<file path="src/rtl/pipe_hazard_ctrl_if.sv">
// Hazard-control bundle between the pipeline datapath and pipe_hazard_ctrl.
// The datapath (master) presents per-stage register numbers and write flags
// and receives stall/flush/forward controls from the controller (slave).
interface pipe_hazard_ctrl_if;
    // D stage
    logic [4:0] rs_d;
    logic [4:0] rt_d;
    logic       branch_d;
    logic       pc_src_d;
    // E stage
    logic [4:0] rs_e;
    logic [4:0] rt_e;
    logic [4:0] wa_e;
    logic       we_e;
    logic       memtoreg_e;
    logic       mc_start_e;
    // M / W stages
    logic [4:0] wa_m;
    logic       we_m;
    logic       memtoreg_m;
    logic [4:0] wa_w;
    logic       we_w;
    // controls back to the datapath
    logic       stall_f;
    logic       stall_d;
    logic       stall_e;
    logic       flush_d;
    logic       flush_e;
    logic       flush_m;
    logic [1:0] fwd_a_e;
    logic [1:0] fwd_b_e;
    logic       fwd_a_d;
    logic       fwd_b_d;
    logic       mc_busy;
    logic       mc_done;

    modport master (
        output rs_d, rt_d, branch_d, pc_src_d,
        output rs_e, rt_e, wa_e, we_e, memtoreg_e, mc_start_e,
        output wa_m, we_m, memtoreg_m, wa_w, we_w,
        input  stall_f, stall_d, stall_e, flush_d, flush_e, flush_m,
        input  fwd_a_e, fwd_b_e, fwd_a_d, fwd_b_d, mc_busy, mc_done
    );

    modport slave (
        input  rs_d, rt_d, branch_d, pc_src_d,
        input  rs_e, rt_e, wa_e, we_e, memtoreg_e, mc_start_e,
        input  wa_m, we_m, memtoreg_m, wa_w, we_w,
        output stall_f, stall_d, stall_e, flush_d, flush_e, flush_m,
        output fwd_a_e, fwd_b_e, fwd_a_d, fwd_b_d, mc_busy, mc_done
    );
endinterface

</file>
<file path="src/rtl/pipe_hazard_ctrl.sv">
// Hazard controller for a 5-stage pipeline: load-use / branch stalls,
// branch flush, E/D operand forwarding and a multi-cycle E-stage op
// (mult/div) that freezes F/D/E for MC_LAT cycles.
// Optional macro HAZ_FORWARD_EN enables forwarding; without it the forward
// selects stay 0 and any pending E/M write to a D source stalls instead.
module pipe_hazard_ctrl #(
    parameter int MC_LAT = 32
) (
    input  logic               clk,
    input  logic               rst,
    pipe_hazard_ctrl_if.slave  hz
);

    typedef enum logic {RUN, MC_WAIT} state_t;

    localparam logic [7:0] MC_LOAD = 8'(MC_LAT - 2);

    state_t     state;
    logic [7:0] mc_cnt;
    logic       busy;
    logic       data_hazard;

    // Register 0 is hardwired to zero, so it never produces a dependency.
    function automatic logic reg_match(input logic [4:0] a, input logic [4:0] b);
        return (a != 5'd0) && (a == b);
    endfunction

    // Multi-cycle op sequencer: RUN launches, MC_WAIT counts down to completion.
    always_ff @(posedge clk or negedge rst) begin
        if (!rst) begin
            state  <= RUN;
            mc_cnt <= 8'd0;
        end else begin
            case (state)
                RUN: begin
                    if (hz.mc_start_e) begin
                        state  <= MC_WAIT;
                        mc_cnt <= MC_LOAD;
                    end
                end
                MC_WAIT: begin
                    if (mc_cnt == 8'd0) begin
                        state <= RUN;
                    end else begin
                        mc_cnt <= mc_cnt - 8'd1;
                    end
                end
                default: begin
                    state  <= RUN;
                    mc_cnt <= 8'd0;
                end
            endcase
        end
    end

    // Dependency detection between D sources and in-flight E/M writes.
    always_comb begin
        logic e_hits_d;
        logic m_hits_d;
        e_hits_d    = reg_match(hz.wa_e, hz.rs_d) | reg_match(hz.wa_e, hz.rt_d);
        m_hits_d    = reg_match(hz.wa_m, hz.rs_d) | reg_match(hz.wa_m, hz.rt_d);
        data_hazard = 1'b0;
`ifdef HAZ_FORWARD_EN
        // Only loads in E, or branches that compare in D before the value is ready, stall.
        data_hazard = (hz.memtoreg_e & hz.we_e & e_hits_d)
                    | (hz.branch_d & ((hz.we_e & e_hits_d) | (hz.memtoreg_m & m_hits_d)));
`else
        // No bypass paths: any pending E or M write to a D source must drain first.
        data_hazard = (hz.we_e & e_hits_d) | (hz.we_m & m_hits_d);
`endif
    end

    // Stall/flush arbitration: multi-cycle op beats data hazards beats branch flush.
    always_comb begin
        busy       = (state == MC_WAIT) | ((state == RUN) & hz.mc_start_e);
        hz.mc_busy = busy;
        hz.mc_done = (state == MC_WAIT) & (mc_cnt == 8'd0);
        hz.stall_f = busy | data_hazard;
        hz.stall_d = busy | data_hazard;
        hz.stall_e = busy;
        hz.flush_m = busy;
        hz.flush_e = ~busy & data_hazard;
        hz.flush_d = hz.pc_src_d & ~(busy | data_hazard);
    end

    // Operand bypass selects; the younger M result takes precedence over W.
    always_comb begin
        hz.fwd_a_e = 2'b00;
        hz.fwd_b_e = 2'b00;
        hz.fwd_a_d = 1'b0;
        hz.fwd_b_d = 1'b0;
`ifdef HAZ_FORWARD_EN
        if (hz.we_m & reg_match(hz.wa_m, hz.rs_e)) begin
            hz.fwd_a_e = 2'b10;
        end else if (hz.we_w & reg_match(hz.wa_w, hz.rs_e)) begin
            hz.fwd_a_e = 2'b01;
        end
        if (hz.we_m & reg_match(hz.wa_m, hz.rt_e)) begin
            hz.fwd_b_e = 2'b10;
        end else if (hz.we_w & reg_match(hz.wa_w, hz.rt_e)) begin
            hz.fwd_b_e = 2'b01;
        end
        hz.fwd_a_d = hz.we_m & reg_match(hz.wa_m, hz.rs_d);
        hz.fwd_b_d = hz.we_m & reg_match(hz.wa_m, hz.rt_d);
`endif
    end

endmodule

</file>
<file path="src/flat_wrapper.sv">
// flat-port wrapper written by rule: the top's interface ports become plain ports
module pipe_hazard_ctrl_flat 
#(
    parameter int MC_LAT = 32
)
  (clk, rst, hz_rs_d, hz_rt_d, hz_branch_d, hz_pc_src_d, hz_rs_e, hz_rt_e, hz_wa_e, hz_we_e, hz_memtoreg_e, hz_mc_start_e, hz_wa_m, hz_we_m, hz_memtoreg_m, hz_wa_w, hz_we_w, hz_stall_f, hz_stall_d, hz_stall_e, hz_flush_d, hz_flush_e, hz_flush_m, hz_fwd_a_e, hz_fwd_b_e, hz_fwd_a_d, hz_fwd_b_d, hz_mc_busy, hz_mc_done);
  pipe_hazard_ctrl_if hz_i ();
  input  logic clk;
  input  logic rst;
  input wire logic [$bits(hz_i.rs_d)-1:0] hz_rs_d;
  input wire logic [$bits(hz_i.rt_d)-1:0] hz_rt_d;
  input wire logic [$bits(hz_i.branch_d)-1:0] hz_branch_d;
  input wire logic [$bits(hz_i.pc_src_d)-1:0] hz_pc_src_d;
  input wire logic [$bits(hz_i.rs_e)-1:0] hz_rs_e;
  input wire logic [$bits(hz_i.rt_e)-1:0] hz_rt_e;
  input wire logic [$bits(hz_i.wa_e)-1:0] hz_wa_e;
  input wire logic [$bits(hz_i.we_e)-1:0] hz_we_e;
  input wire logic [$bits(hz_i.memtoreg_e)-1:0] hz_memtoreg_e;
  input wire logic [$bits(hz_i.mc_start_e)-1:0] hz_mc_start_e;
  input wire logic [$bits(hz_i.wa_m)-1:0] hz_wa_m;
  input wire logic [$bits(hz_i.we_m)-1:0] hz_we_m;
  input wire logic [$bits(hz_i.memtoreg_m)-1:0] hz_memtoreg_m;
  input wire logic [$bits(hz_i.wa_w)-1:0] hz_wa_w;
  input wire logic [$bits(hz_i.we_w)-1:0] hz_we_w;
  output wire logic [$bits(hz_i.stall_f)-1:0] hz_stall_f;
  output wire logic [$bits(hz_i.stall_d)-1:0] hz_stall_d;
  output wire logic [$bits(hz_i.stall_e)-1:0] hz_stall_e;
  output wire logic [$bits(hz_i.flush_d)-1:0] hz_flush_d;
  output wire logic [$bits(hz_i.flush_e)-1:0] hz_flush_e;
  output wire logic [$bits(hz_i.flush_m)-1:0] hz_flush_m;
  output wire logic [$bits(hz_i.fwd_a_e)-1:0] hz_fwd_a_e;
  output wire logic [$bits(hz_i.fwd_b_e)-1:0] hz_fwd_b_e;
  output wire logic [$bits(hz_i.fwd_a_d)-1:0] hz_fwd_a_d;
  output wire logic [$bits(hz_i.fwd_b_d)-1:0] hz_fwd_b_d;
  output wire logic [$bits(hz_i.mc_busy)-1:0] hz_mc_busy;
  output wire logic [$bits(hz_i.mc_done)-1:0] hz_mc_done;
  assign hz_i.rs_d = hz_rs_d;
  assign hz_i.rt_d = hz_rt_d;
  assign hz_i.branch_d = hz_branch_d;
  assign hz_i.pc_src_d = hz_pc_src_d;
  assign hz_i.rs_e = hz_rs_e;
  assign hz_i.rt_e = hz_rt_e;
  assign hz_i.wa_e = hz_wa_e;
  assign hz_i.we_e = hz_we_e;
  assign hz_i.memtoreg_e = hz_memtoreg_e;
  assign hz_i.mc_start_e = hz_mc_start_e;
  assign hz_i.wa_m = hz_wa_m;
  assign hz_i.we_m = hz_we_m;
  assign hz_i.memtoreg_m = hz_memtoreg_m;
  assign hz_i.wa_w = hz_wa_w;
  assign hz_i.we_w = hz_we_w;
  assign hz_stall_f = hz_i.stall_f;
  assign hz_stall_d = hz_i.stall_d;
  assign hz_stall_e = hz_i.stall_e;
  assign hz_flush_d = hz_i.flush_d;
  assign hz_flush_e = hz_i.flush_e;
  assign hz_flush_m = hz_i.flush_m;
  assign hz_fwd_a_e = hz_i.fwd_a_e;
  assign hz_fwd_b_e = hz_i.fwd_b_e;
  assign hz_fwd_a_d = hz_i.fwd_a_d;
  assign hz_fwd_b_d = hz_i.fwd_b_d;
  assign hz_mc_busy = hz_i.mc_busy;
  assign hz_mc_done = hz_i.mc_done;
  pipe_hazard_ctrl #(.MC_LAT(MC_LAT)) u_core (.clk(clk), .rst(rst), .hz(hz_i));
endmodule
</file>
<file path="config.mk">
export PLATFORM = asap7
export DESIGN_NAME = pipe_hazard_ctrl_flat
export DESIGN_NICKNAME = d
export VERILOG_FILES = /design/src/rtl/pipe_hazard_ctrl_if.sv /design/src/rtl/pipe_hazard_ctrl.sv /design/src/flat_wrapper.sv
export SDC_FILE = /design/constraint.sdc
export NUM_CORES = 1
export LEC_CHECK = 0
export BUFFER_PORTS_ARGS = -buffer_cell BUFx2_ASAP7_75t_R
export CORE_ASPECT_RATIO = 1.25
export CORE_UTILIZATION = 46
export CORNER = WC
export DETAILED_ROUTE_END_ITERATION = 10
export PLACE_DENSITY_LB_ADDON = 0.25
export SLEW_MARGIN = 20
export SYNTH_ARGS = -nofsm -noshare
export SYNTH_HDL_FRONTEND = slang
export SYNTH_SLANG_ARGS = --single-unit
export TNS_END_PERCENT = 30
</file>
<file path="constraint.sdc">
# times in ps, capacitances in fF
create_clock -name clk -period 393 [get_ports clk]
set_input_delay 39.3 -clock clk [delete_from_list [all_inputs] [get_ports clk]]
set_output_delay 39.3 -clock clk [all_outputs]
set_load 2 [all_outputs]
</file>
==> metrics.cfg, run 1 <==
[power]
p_comb_frac=0.323
p_leak_nw=200
p_sw_mw=0.0124
p_int_mw=0.0324
swShare=0.276
vdd.ir_drop.worst_mv=1.68
p_seq_frac=0.345
p_clk_frac=0.332
power_density_mw_per_mm2=2590

[run_status]
run_status=completed

[placement]
dp_worst_setup_slack_ps=50.6
dp_hpwl_um=234
io_buffers=33
gp_congestion=0.524

[die]
initial_core_util=0.475
dieWidth_um=6.86
pin_count=59
die_y_um=8.07
rows=22
fp.coreArea_um2=28.5
dieArea_um2=55.4

[cells_and_area]
multi_input_comb_area_um2=8.43
final_cell_mix=BUFx2, XNOR2x2, DFFASRHQNx1, TIEHIx1, INVx1
drive_gt1_frac=0.524
antenna_cells=0
areaGrowthSynthToFinish_pct=28.4
final_common_cell=BUFx2
fin_nets=191
fillers=171
seq_area_um2=3.41

[clocking]
path_clk_slew_ps=26
worstSkewPairLatency_ps=56
htree_levels=1
clockRootBuffer=BUFx2
cts_max_path_buffers=2
cts_tree=built
clock_sinks=9
cts_buffers=3

[timing]
fin_crit_ps=370
timing.fmax_mhz=2700
hold_viol_final=0
timing.slew.headroom=0.800
setup_tns_ps=0
finalSetupViolations=0
rsz0062_at_grt=no
finalCritPeriodShare=0.942
fin_ws_ps=23.0
maxSlewViolCount=0
skew_ps=3.31
worst_pin_slew_ps=64.1

[detailed_routing]
m3_wirelength_um=139
wl_um=262
wl_m4_um=18
postRouteAntennaNets=0
drc_errors=0
wl_per_cell_um=1.39
dr_total_vias=1037
drt_first_iter_violations=17
drtPass1Iterations=3
m2_length_um=80
via_per_inst=5.49

[min_path]
worstHoldPathType=input pin to async pin

[worst_setup_path]
crit_start=u_core.state
cp_max_fo=6
rr_worst_depth=5
required_ps=354
cp-end-kind=output pin
r2r-start=u_core.mc_cnt[0]
rrSetupSlack_ps=66
crit_path_start_kind=register
reg2reg_to=u_core.mc_cnt[3]
cp_data_arrival_time_ps=331
path_class=register to output pin

[flow_run]
cap_viol_max_count=0

[synthesis]
ys_types=27
yosysWarnings=1
synth_comb_area_leader=simple AND/OR/NAND/NOR gates
yosys.area_share.simple=0.259
synth_area_um2=13.6
synth_cells=101
synth_compound_gate_area_share=0.125
synth_area_per_cell_um2=0.134
synth_fa_ha_area_frac=0
synth-xor-area-share=0.236
ys_seq_area_frac=0.251
ys_ff_latch=9

[grt]
grt_max_degree=10
overflow=0
grtUsageTotal=0.0605
grt_pass1_wl_um=442
grt_pass1_vias=1094

[metrics by stage]
stage               cells  cell area, µm²  hold slack (ps)  utilization  total power [mW]
finish                189            17.4             2.95        0.610            0.0451
global route          189            17.4             2.93        0.610            0.0465
CTS                   189            17.4             2.82        0.609            0.0454
detailed placement    181            16.8             45.4        0.589            0.0304
global placement      181            16.8             45.1        0.589            0.0301
floorplan             114            14.1             11.1            -            0.0255
[layer usage]
layer  global-route usage  share of wire  up-vias
M7                      0              0        -
M6                      0              0        0
M5                 0.0312          0.088        0
M4                 0.0250          0.069       31
M3                  0.131           0.53       66
M2                  0.107           0.31      529
M1                      -              -      411
[flip-flops by register name, summed over array words and instances, names as in the netlist]
name / flops
u_core.mc_cnt: 8
u_core.state: 1
[synthesized netlist by cell type, drive strengths merged]
cell | number | share of area
AND2 | 2 | 0.017
AND3 | 4 | 0.026
AND4 | 4 | 0.030
AND5 | 5 | 0.056
AO21 | 3 | 0.019
AO32 | 1 | 0.0086
AOI21 | 4 | 0.034
AOI22 | 2 | 0.021
BUF | 14 | 0.097
DFFASRHQN | 9 | 0.25
INV | 8 | 0.026
NAND2 | 2 | 0.013
NOR2 | 7 | 0.049
NOR3 | 1 | 0.012
OA21 | 2 | 0.015
OA211 | 2 | 0.017
OAI21 | 1 | 0.0086
OR2 | 1 | 0.0064
OR3 | 5 | 0.032
OR5 | 2 | 0.017
TIEHI | 1 | 0.0032
TIELO | 1 | 0.0032
XNOR2 | 20 | 0.24
[power by group through the flow]
stage                     Clock (mW)  Combinational [mW]  Sequential, mW
after detailed placement           0              0.0145          0.0159
after global placement             0              0.0142          0.0159
after global routing          0.0157              0.0153          0.0155
after floorplan                    0             0.00956          0.0159
final                         0.0150              0.0146          0.0155
after CTS                     0.0153              0.0146          0.0155
[cell families (layout without fill, tap and decap cells)]
logic type                count (synthesis)  count (layout)
and+or+nand+nor                          33              33
DFF                                       9               9
AOI/OAI and AO/OA                        15              15
buffers and inverters                    22              53
xor gates and xnor gates                 20              20
other                                     2              15
[cell type report]
class / instances / area share
Timing Repair Buffer: 41 / 0.172
Clock buffer: 4 / 0.0167
Tie cell: 15 / 0.0377
Tap cell: 44 / 0.0736
Multi-Input combinational cell: 68 / 0.484
Sequential cell: 9 / 0.196
Inverter: 8 / 0.0209
[repair_timing]
| action | 4_1_cts | 5_1_grt |
|---|---|---|
| pin swaps | 0 | 0 |
| hold endpoints to repair | 9 | 0 |
| gates resized for setup | 0 | 2 |
| hold buffers | 1 | 0 |
| endpoints found under the setup margin | 1 | 3 |
| setup buffers | 3 | 0 |
[critical path: stages, from the launching register on]
cell and delay [ps]:
DFFASRHQNx1 112, INVx1 47, AND3x2 73, BUFx2 42
[worst max path at each step]
stage / cells after the start / end / slack [ps]
final: 3 / hz_mc_done / 23
after global routing: 3 / hz_mc_done / 12
after CTS: 3 / hz_mc_done / 6
after detailed placement: 6 / hz_stall_d / 51
after global placement: 6 / hz_stall_d / 52
after floorplan: 5 / hz_stall_f / 53
Power figures use the tool's default switching activity.
==> inputs of run 2 (changes only) <==
Clock period 393 ps to 350 ps, I/O delays scaled along.
==> metrics.cfg, run 2 (synthesis results as in run 1) <==
[cells_and_area]
antenna_cells=0  ; unchanged
fin_nets=200  ; was 191
final_common_cell=BUFx2  ; unchanged
layout.cells.non_filler=198  ; was 189
top_register=u_core.mc_cnt  ; unchanged
top_regs=u_core.mc_cnt (8), u_core.state (1)  ; unchanged
drive_gt1_frac=0.552  ; was 0.524
areaGrowthSynthToFinish_pct=34.0  ; was 28.4%
largest_reg_flops=8  ; unchanged
final_util=0.637  ; was 0.610
final_cell_mix=BUFx2, XNOR2x2, DFFASRHQNx1, TIEHIx1, INVx1  ; unchanged

[worst_setup_path]
rr_worst_depth=6  ; was 5
path_class=register to output pin  ; unchanged
worst_path_max_delay_cell=DFFASRHQNx1  ; unchanged
crit_path_start_kind=register  ; unchanged
required_ps=315  ; was 354 ps
cp-end-kind=output pin  ; unchanged
cp_max_fo=6  ; unchanged
slowest_delay_ps=98  ; was 112 ps
cp_data_arrival_time_ps=309  ; was 331 ps
crit_chain=AND4x1 > AND3x4 > BUFx2  ; was INVx1 > AND3x2 > BUFx2

[detailed_routing]
via_per_inst=5.67  ; was 5.49
postRouteAntennaNets=0  ; unchanged
dr_total_vias=1122  ; was 1,037
wl_um=275  ; was 262 µm
drtPass1Iterations=2  ; was 3
wl_per_cell_um=1.39  ; about the same
drt_first_iter_violations=30  ; was 17
drc_errors=0  ; unchanged

[clocking]
worstSkewPairLatency_ps=58  ; was 56 ps
path_clk_slew_ps=28  ; was 26 ps
cts_buffers=3  ; unchanged
clockRootBuffer=BUFx2  ; unchanged
cts_max_path_buffers=2  ; unchanged
cts_tree=built  ; unchanged
htree_levels=1  ; unchanged
clock_sinks=9  ; unchanged

[die]
rows=22  ; unchanged
die_y_um=8.07  ; unchanged
pin_count=59  ; unchanged
dieWidth_um=6.86  ; unchanged
dieArea_um2=55.4  ; unchanged
fp.coreArea_um2=28.5  ; unchanged
initial_core_util=0.475  ; unchanged

[grt]
grtUsageTotal=0.0635  ; was 0.0605
overflow=0  ; unchanged
grt_max_degree=10  ; unchanged
grt_pass1_vias=1155  ; was 1,094
grt_pass1_wl_um=463  ; was 442 µm

[timing]
hold_viol_final=0  ; unchanged
skew_ps=4.02  ; was 3.31 ps
finalCritPeriodShare=0.983
maxSlewViolCount=0  ; unchanged
finalSetupViolations=0  ; unchanged
timing.slew.headroom=0.795  ; was 0.800
fin_crit_ps=344
fin_hold_ws_ps=19.8  ; was 2.95 ps
worst_pin_slew_ps=65.5  ; was 64.1 ps
rsz0062_at_grt=yes  ; was no
timing.fmax_mhz=2910
fin_ws_ps=5.90  ; was 23.0 ps

[flow_run]
cap_viol_max_count=0  ; unchanged

[power]
power_density_mw_per_mm2=2820  ; was 2590 mW/mm²
p_int_mw=0.0365  ; was 0.0324 mW
p_clk_frac=0.338  ; was 0.332
vdd.ir_drop.worst_mv=1.70  ; was 1.68 mV
p_seq_frac=0.340  ; was 0.345
swShare=0.285  ; was 0.276
p_comb_frac=0.322  ; was 0.323
p_sw_mw=0.0146  ; was 0.0124 mW
p_leak_nw=219  ; was 200 nW

[min_path]
worstHoldPathType=input pin to async pin  ; unchanged

[placement]
dp_hpwl_um=235  ; was 234 µm
io_buffers=33  ; unchanged
dp.cells=184  ; was 181
dp_worst_setup_slack_ps=13.0  ; was 50.6 ps
gp_congestion=0.530  ; was 0.524

[run_status]
run_status=completed  ; unchanged

run 2: cell types whose count changed in the layout (fill, tap and decap cells not counted):
cell and change:
BUFx2 +9, INVx3 +1, INVx2 -1, AND3x2 -1, AND3x4 +1
run 2: path summary, 6_finish.rpt:
kind / start / endpoint / slack, ps
worst min register to register: u_core.mc_cnt[6] / u_core.mc_cnt[6] / 112
max in group asynchronous: rst / u_core.state / 307
worst max-delay path: u_core.mc_cnt[6] / hz_mc_done / 6
worst max register to register: u_core.mc_cnt[1] / u_core.mc_cnt[3] / 16
min in group clk: hz_mc_start_e / u_core.mc_cnt[5] / 42
worst min-delay path: rst / u_core.mc_cnt[3] / 20
run 2: area by class of cell:
type,count,area [µm²]
clock buffer,4,0.292
fill,176,10.4
inverter,8,0.379
multi-input combinational,68,8.53
sequential,9,3.41
tap,44,1.28
tie,15,0.656
timing repair buffer,50,3.65
run 2: power groups by stage:
stage	clock [mW]	combinational, mW	sequential, mW
after floorplan	0	0.0107	0.0179
after global placement	0	0.0159	0.0179
after detailed placement	0	0.0163	0.0179
after CTS	0.0175	0.0166	0.0174
after global routing	0.0186	0.0173	0.0174
final	0.0174	0.0166	0.0174
run 2: critical path, delay by kind of cell (launching register included):
kind	cells	cell delay, ps
buffers and inverters	1	37
AND/OR/NAND/NOR	2	115
flip-flops	1	98
run 2: per-layer routing:
layer | routed length, µm | vias to the layer above | track usage
M3 | 151 | 86 | 0.146
M6 | 0 | 0 | 0
M7 | 0 | - | 0
M2 | 76 | 576 | 0.104
M5 | 23 | 0 | 0.0283
M4 | 24 | 31 | 0.0287
M1 | - | 429 | -
run 2: timing repair:
| action | CTS | global route |
|---|---|---|
| pin swaps | 1 | 3 |
| gates resized for setup | 3 | 1 |
| endpoints found under the setup margin | 3 | 3 |
| hold endpoints to repair | 9 | 0 |
| hold buffers | 2 | 0 |
| setup buffers | 6 | 2 |
run 2: per-stage QoR:
stage	total power, mW	cell area, µm²	TNS, ps
CTS	0.0515	18.0	0
finish	0.0514	18.2	0
detailed placement	0.0341	17.0	0
global placement	0.0338	17.0	0
floorplan	0.0286	14.1	0
global route	0.0534	18.2	-1.50
==> inputs of run 3 (changes only) <==
Settings changed: ABC_AREA from default to 1, CORE_UTILIZATION 46 to 47, TNS_END_PERCENT 30 to 100.
==> metrics.cfg, run 3 <==
[power]
vdd.ir_drop.worst_mv=5.16  ; was 1.70 mV
power_density_mw_per_mm2=8560  ; was 2820 mW/mm²
totalPowerFinal_mw=0.172  ; was 0.0514 mW
p_leak_nw=219  ; about the same

[placement]
dp_hpwl_um=237  ; was 235 µm
post_dp_cell_area_um2=18.9  ; was 17.0 µm²
gp_congestion=0.526  ; was 0.530
io_buffers=33  ; unchanged

[clocking]
path_clk_slew_ps=28  ; about the same
cts_tree=built  ; unchanged
clockRootBuffer=BUFx2  ; unchanged
worstSkewPairLatency_ps=56  ; was 58 ps
cts_buffers=3  ; unchanged
cts_max_path_buffers=2  ; unchanged
htree_levels=1  ; unchanged
clock_sinks=9  ; unchanged

[cells_and_area]
final_cell_area_um2=20.1  ; was 18.2 µm²
drive_gt1_frac=0.557  ; was 0.552
final_util=0.682  ; was 0.637
top_regs=u_core.mc_cnt (8), u_core.state (1)  ; unchanged
areaGrowthSynthToFinish_pct=37.3  ; was 34.0%
final_cell_mix=BUFx2, XNOR2x2, NAND2x1  ; was BUFx2, XNOR2x2, DFFASRHQNx1, TIEHIx1, INVx1
fin_nets=213  ; was 200
antenna_cells=0  ; unchanged
largest_reg_flops=8  ; unchanged
final_common_cell=BUFx2  ; unchanged
top_register=u_core.mc_cnt  ; unchanged

[synthesis]
yosys.cell_count.top_type=XNOR2x2  ; unchanged
synth_cells=110  ; was 101
ys_ff_latch=9  ; unchanged
ys_types=25  ; was 27
yosysWarnings=1  ; unchanged
yosysTopAreaCellShare=0.233  ; was 0.251
synth-main-ff-cell=DFFASRHQNx1  ; unchanged
synth_area_um2=14.7  ; was 13.6 µm²
netlist.top_cell.by_area=DFFASRHQNx1  ; unchanged
synth_area_per_cell_um2=0.133  ; was 0.134 µm²
synth_top_cells_by_count=XNOR2x2, NAND2x1, INVx1  ; was XNOR2x2, BUFx2, DFFASRHQNx1
synth-async-reset-ratio=1.00  ; unchanged
synth.area.top_cells=DFFASRHQNx1, XNOR2x2, NAND2x1, OAI21x1, XOR2x2  ; was DFFASRHQNx1, XNOR2x2, BUFx2, BUFx6f, NOR2x1
ys_seq_area_frac=0.233  ; was 0.251

[worst_setup_path]
crit_path_start_kind=register  ; unchanged
r2r-start=u_core.mc_cnt[1]  ; unchanged
worst_path_max_delay_cell=DFFASRHQNx1  ; unchanged
path_class=register to output pin  ; unchanged
cp_max_fo=2  ; was 6
cp-end-kind=output pin  ; unchanged
rrSetupSlack_ps=-24  ; was 16 ps
rr_worst_depth=7  ; was 6
cp_common_cell=NAND3x2
endpoint=hz_mc_done  ; unchanged
slowest_delay_ps=114  ; was 98 ps
cp_data_arrival_time_ps=358  ; was 309 ps
reg2reg_to=u_core.mc_cnt[0]  ; was u_core.mc_cnt[3]
crit_start=u_core.mc_cnt[1]  ; was u_core.mc_cnt[6]
required_ps=315  ; about the same
crit_chain=NAND3x2 > NOR3x2 > NAND3x2 > INVx2 > NAND2x2 > INVx1 > BUFx3  ; was AND4x1 > AND3x4 > BUFx2

[detailed_routing]
dr_total_vias=1028  ; was 1,122
via_per_inst=4.87  ; was 5.67
postRouteAntennaNets=0  ; unchanged
m2_length_um=71  ; was 76 µm
wl_m4_um=24  ; unchanged
wl_per_cell_um=1.24  ; was 1.39 µm
drtPass1Iterations=2  ; unchanged
drt_first_iter_violations=4  ; was 30
m3_wirelength_um=142  ; was 151 µm
drc_errors=0  ; unchanged
wl_um=261  ; was 275 µm

[timing]
maxSlewViolCount=0  ; unchanged
timing.fmax_mhz=2550  ; was 2910 MHz
worst_pin_slew_ps=133  ; was 65.5 ps
timing.slew.headroom=0.585  ; was 0.795
fin_crit_ps=393  ; was 344 ps
finalSetupViolations=9  ; was 0
hold_viol_final=0  ; unchanged
fin_ws_ps=-42.8  ; was 5.90 ps
setup_tns_ps=-187  ; was 0 ps
rsz0062_at_grt=yes  ; unchanged
finalCritPeriodShare=1.12  ; was 0.983
skew_ps=3.82  ; was 4.02 ps
fin_hold_ws_ps=20.5  ; was 19.8 ps

[min_path]
worstHoldPathType=input pin to async pin  ; unchanged

[grt]
grt_max_degree=10  ; unchanged
overflow=0  ; unchanged
grt_pass1_vias=1116  ; was 1,155
grtUsageTotal=0.0596  ; was 0.0635
grt_pass1_wl_um=436  ; was 463 µm

[die]
initial_core_util=0.497  ; was 0.475
die_y_um=8.25  ; was 8.07 µm
fp.coreArea_um2=29.5  ; was 28.5 µm²
dieWidth_um=7.00  ; was 6.86 µm
pin_count=59  ; unchanged
dieArea_um2=57.7  ; was 55.4 µm²
rows=22  ; unchanged

[run_status]
run_status=finished, violations left  ; was completed
violations=setup timing

[flow_run]
cap_viol_max_count=0  ; unchanged

-- run 3: cell type report --
class                   count  area (µm²)
multi-input cells          75        9.87
tie cells                  15       0.656
inverters                  14       0.700
repair buffers             50        3.92
fillers                   158        9.37
clock buffers               4       0.292
flip-flops and latches      9        3.41
well taps                  44        1.28
-- run 3: critical path: cells and delay by family, from the launching register on --
kind	cells	cell delay, ps
buf+inv	3	65
flops	1	114
simple gates	4	121
-- run 3: cells by family (layout without fill, tap and decap cells) --
family / after synthesis / after routing / share of synthesized area
flops: 9 / 9 / 0.233
simple gates: 35 / 35 / 0.275
other cells: 2 / 15 / 0.00596
compound gates: 17 / 17 / 0.134
xor+xnor: 23 / 23 / 0.251
buf+inv: 24 / 68 / 0.100
-- run 3: worst min-delay path by stage --
| stage | cells past startpoint | to | start |
|---|---|---|---|
| final | 3 | u_core.mc_cnt[2] | rst |
| after global placement | 1 | u_core.mc_cnt[3] | rst |
| after global routing | 3 | u_core.mc_cnt[2] | rst |
| after detailed placement | 1 | u_core.mc_cnt[3] | rst |
| after CTS | 3 | u_core.mc_cnt[3] | rst |
| after floorplan | 0 | u_core.mc_cnt[0] | rst |
-- run 3: metrics by stage --
stage          worst slack, ps  instances
2_1_floorplan            -20.4        123
3_3_place_gp              2.08        200
3_5_place_dp             0.365        200
4_1_cts                  -52.2        207
5_1_grt                  -58.2        211
6_report                 -42.8        211
-- run 3: layer usage --
metal,up-vias,part of all wire,global-route usage
M1,429,-,-
M2,529,0.27,0.0888
M3,47,0.54,0.136
M4,23,0.092,0.0280
M5,0,0.088,0.0365
M6,0,0,0
M7,-,0,0
-- run 3: repair_timing --
| action | 4_1_cts | 5_1_grt |
|---|---|---|
| pin swaps | 3 | 7 |
| setup buffers | 1 | 4 |
| gates resized for setup | 5 | 9 |
| setup endpoints to repair | 5 | 14 |
| hold endpoints to repair | 9 | 0 |
| hold buffers | 2 | 0 |
-- run 3: power by group --
part | total (mW) | switching, mW | internal [mW]
Sequential | 0.0501 | 0.0118 | 0.0383
Clock | 0.0170 | 0.00805 | 0.00898
Combinational | 0.105 | 0.0520 | 0.0530
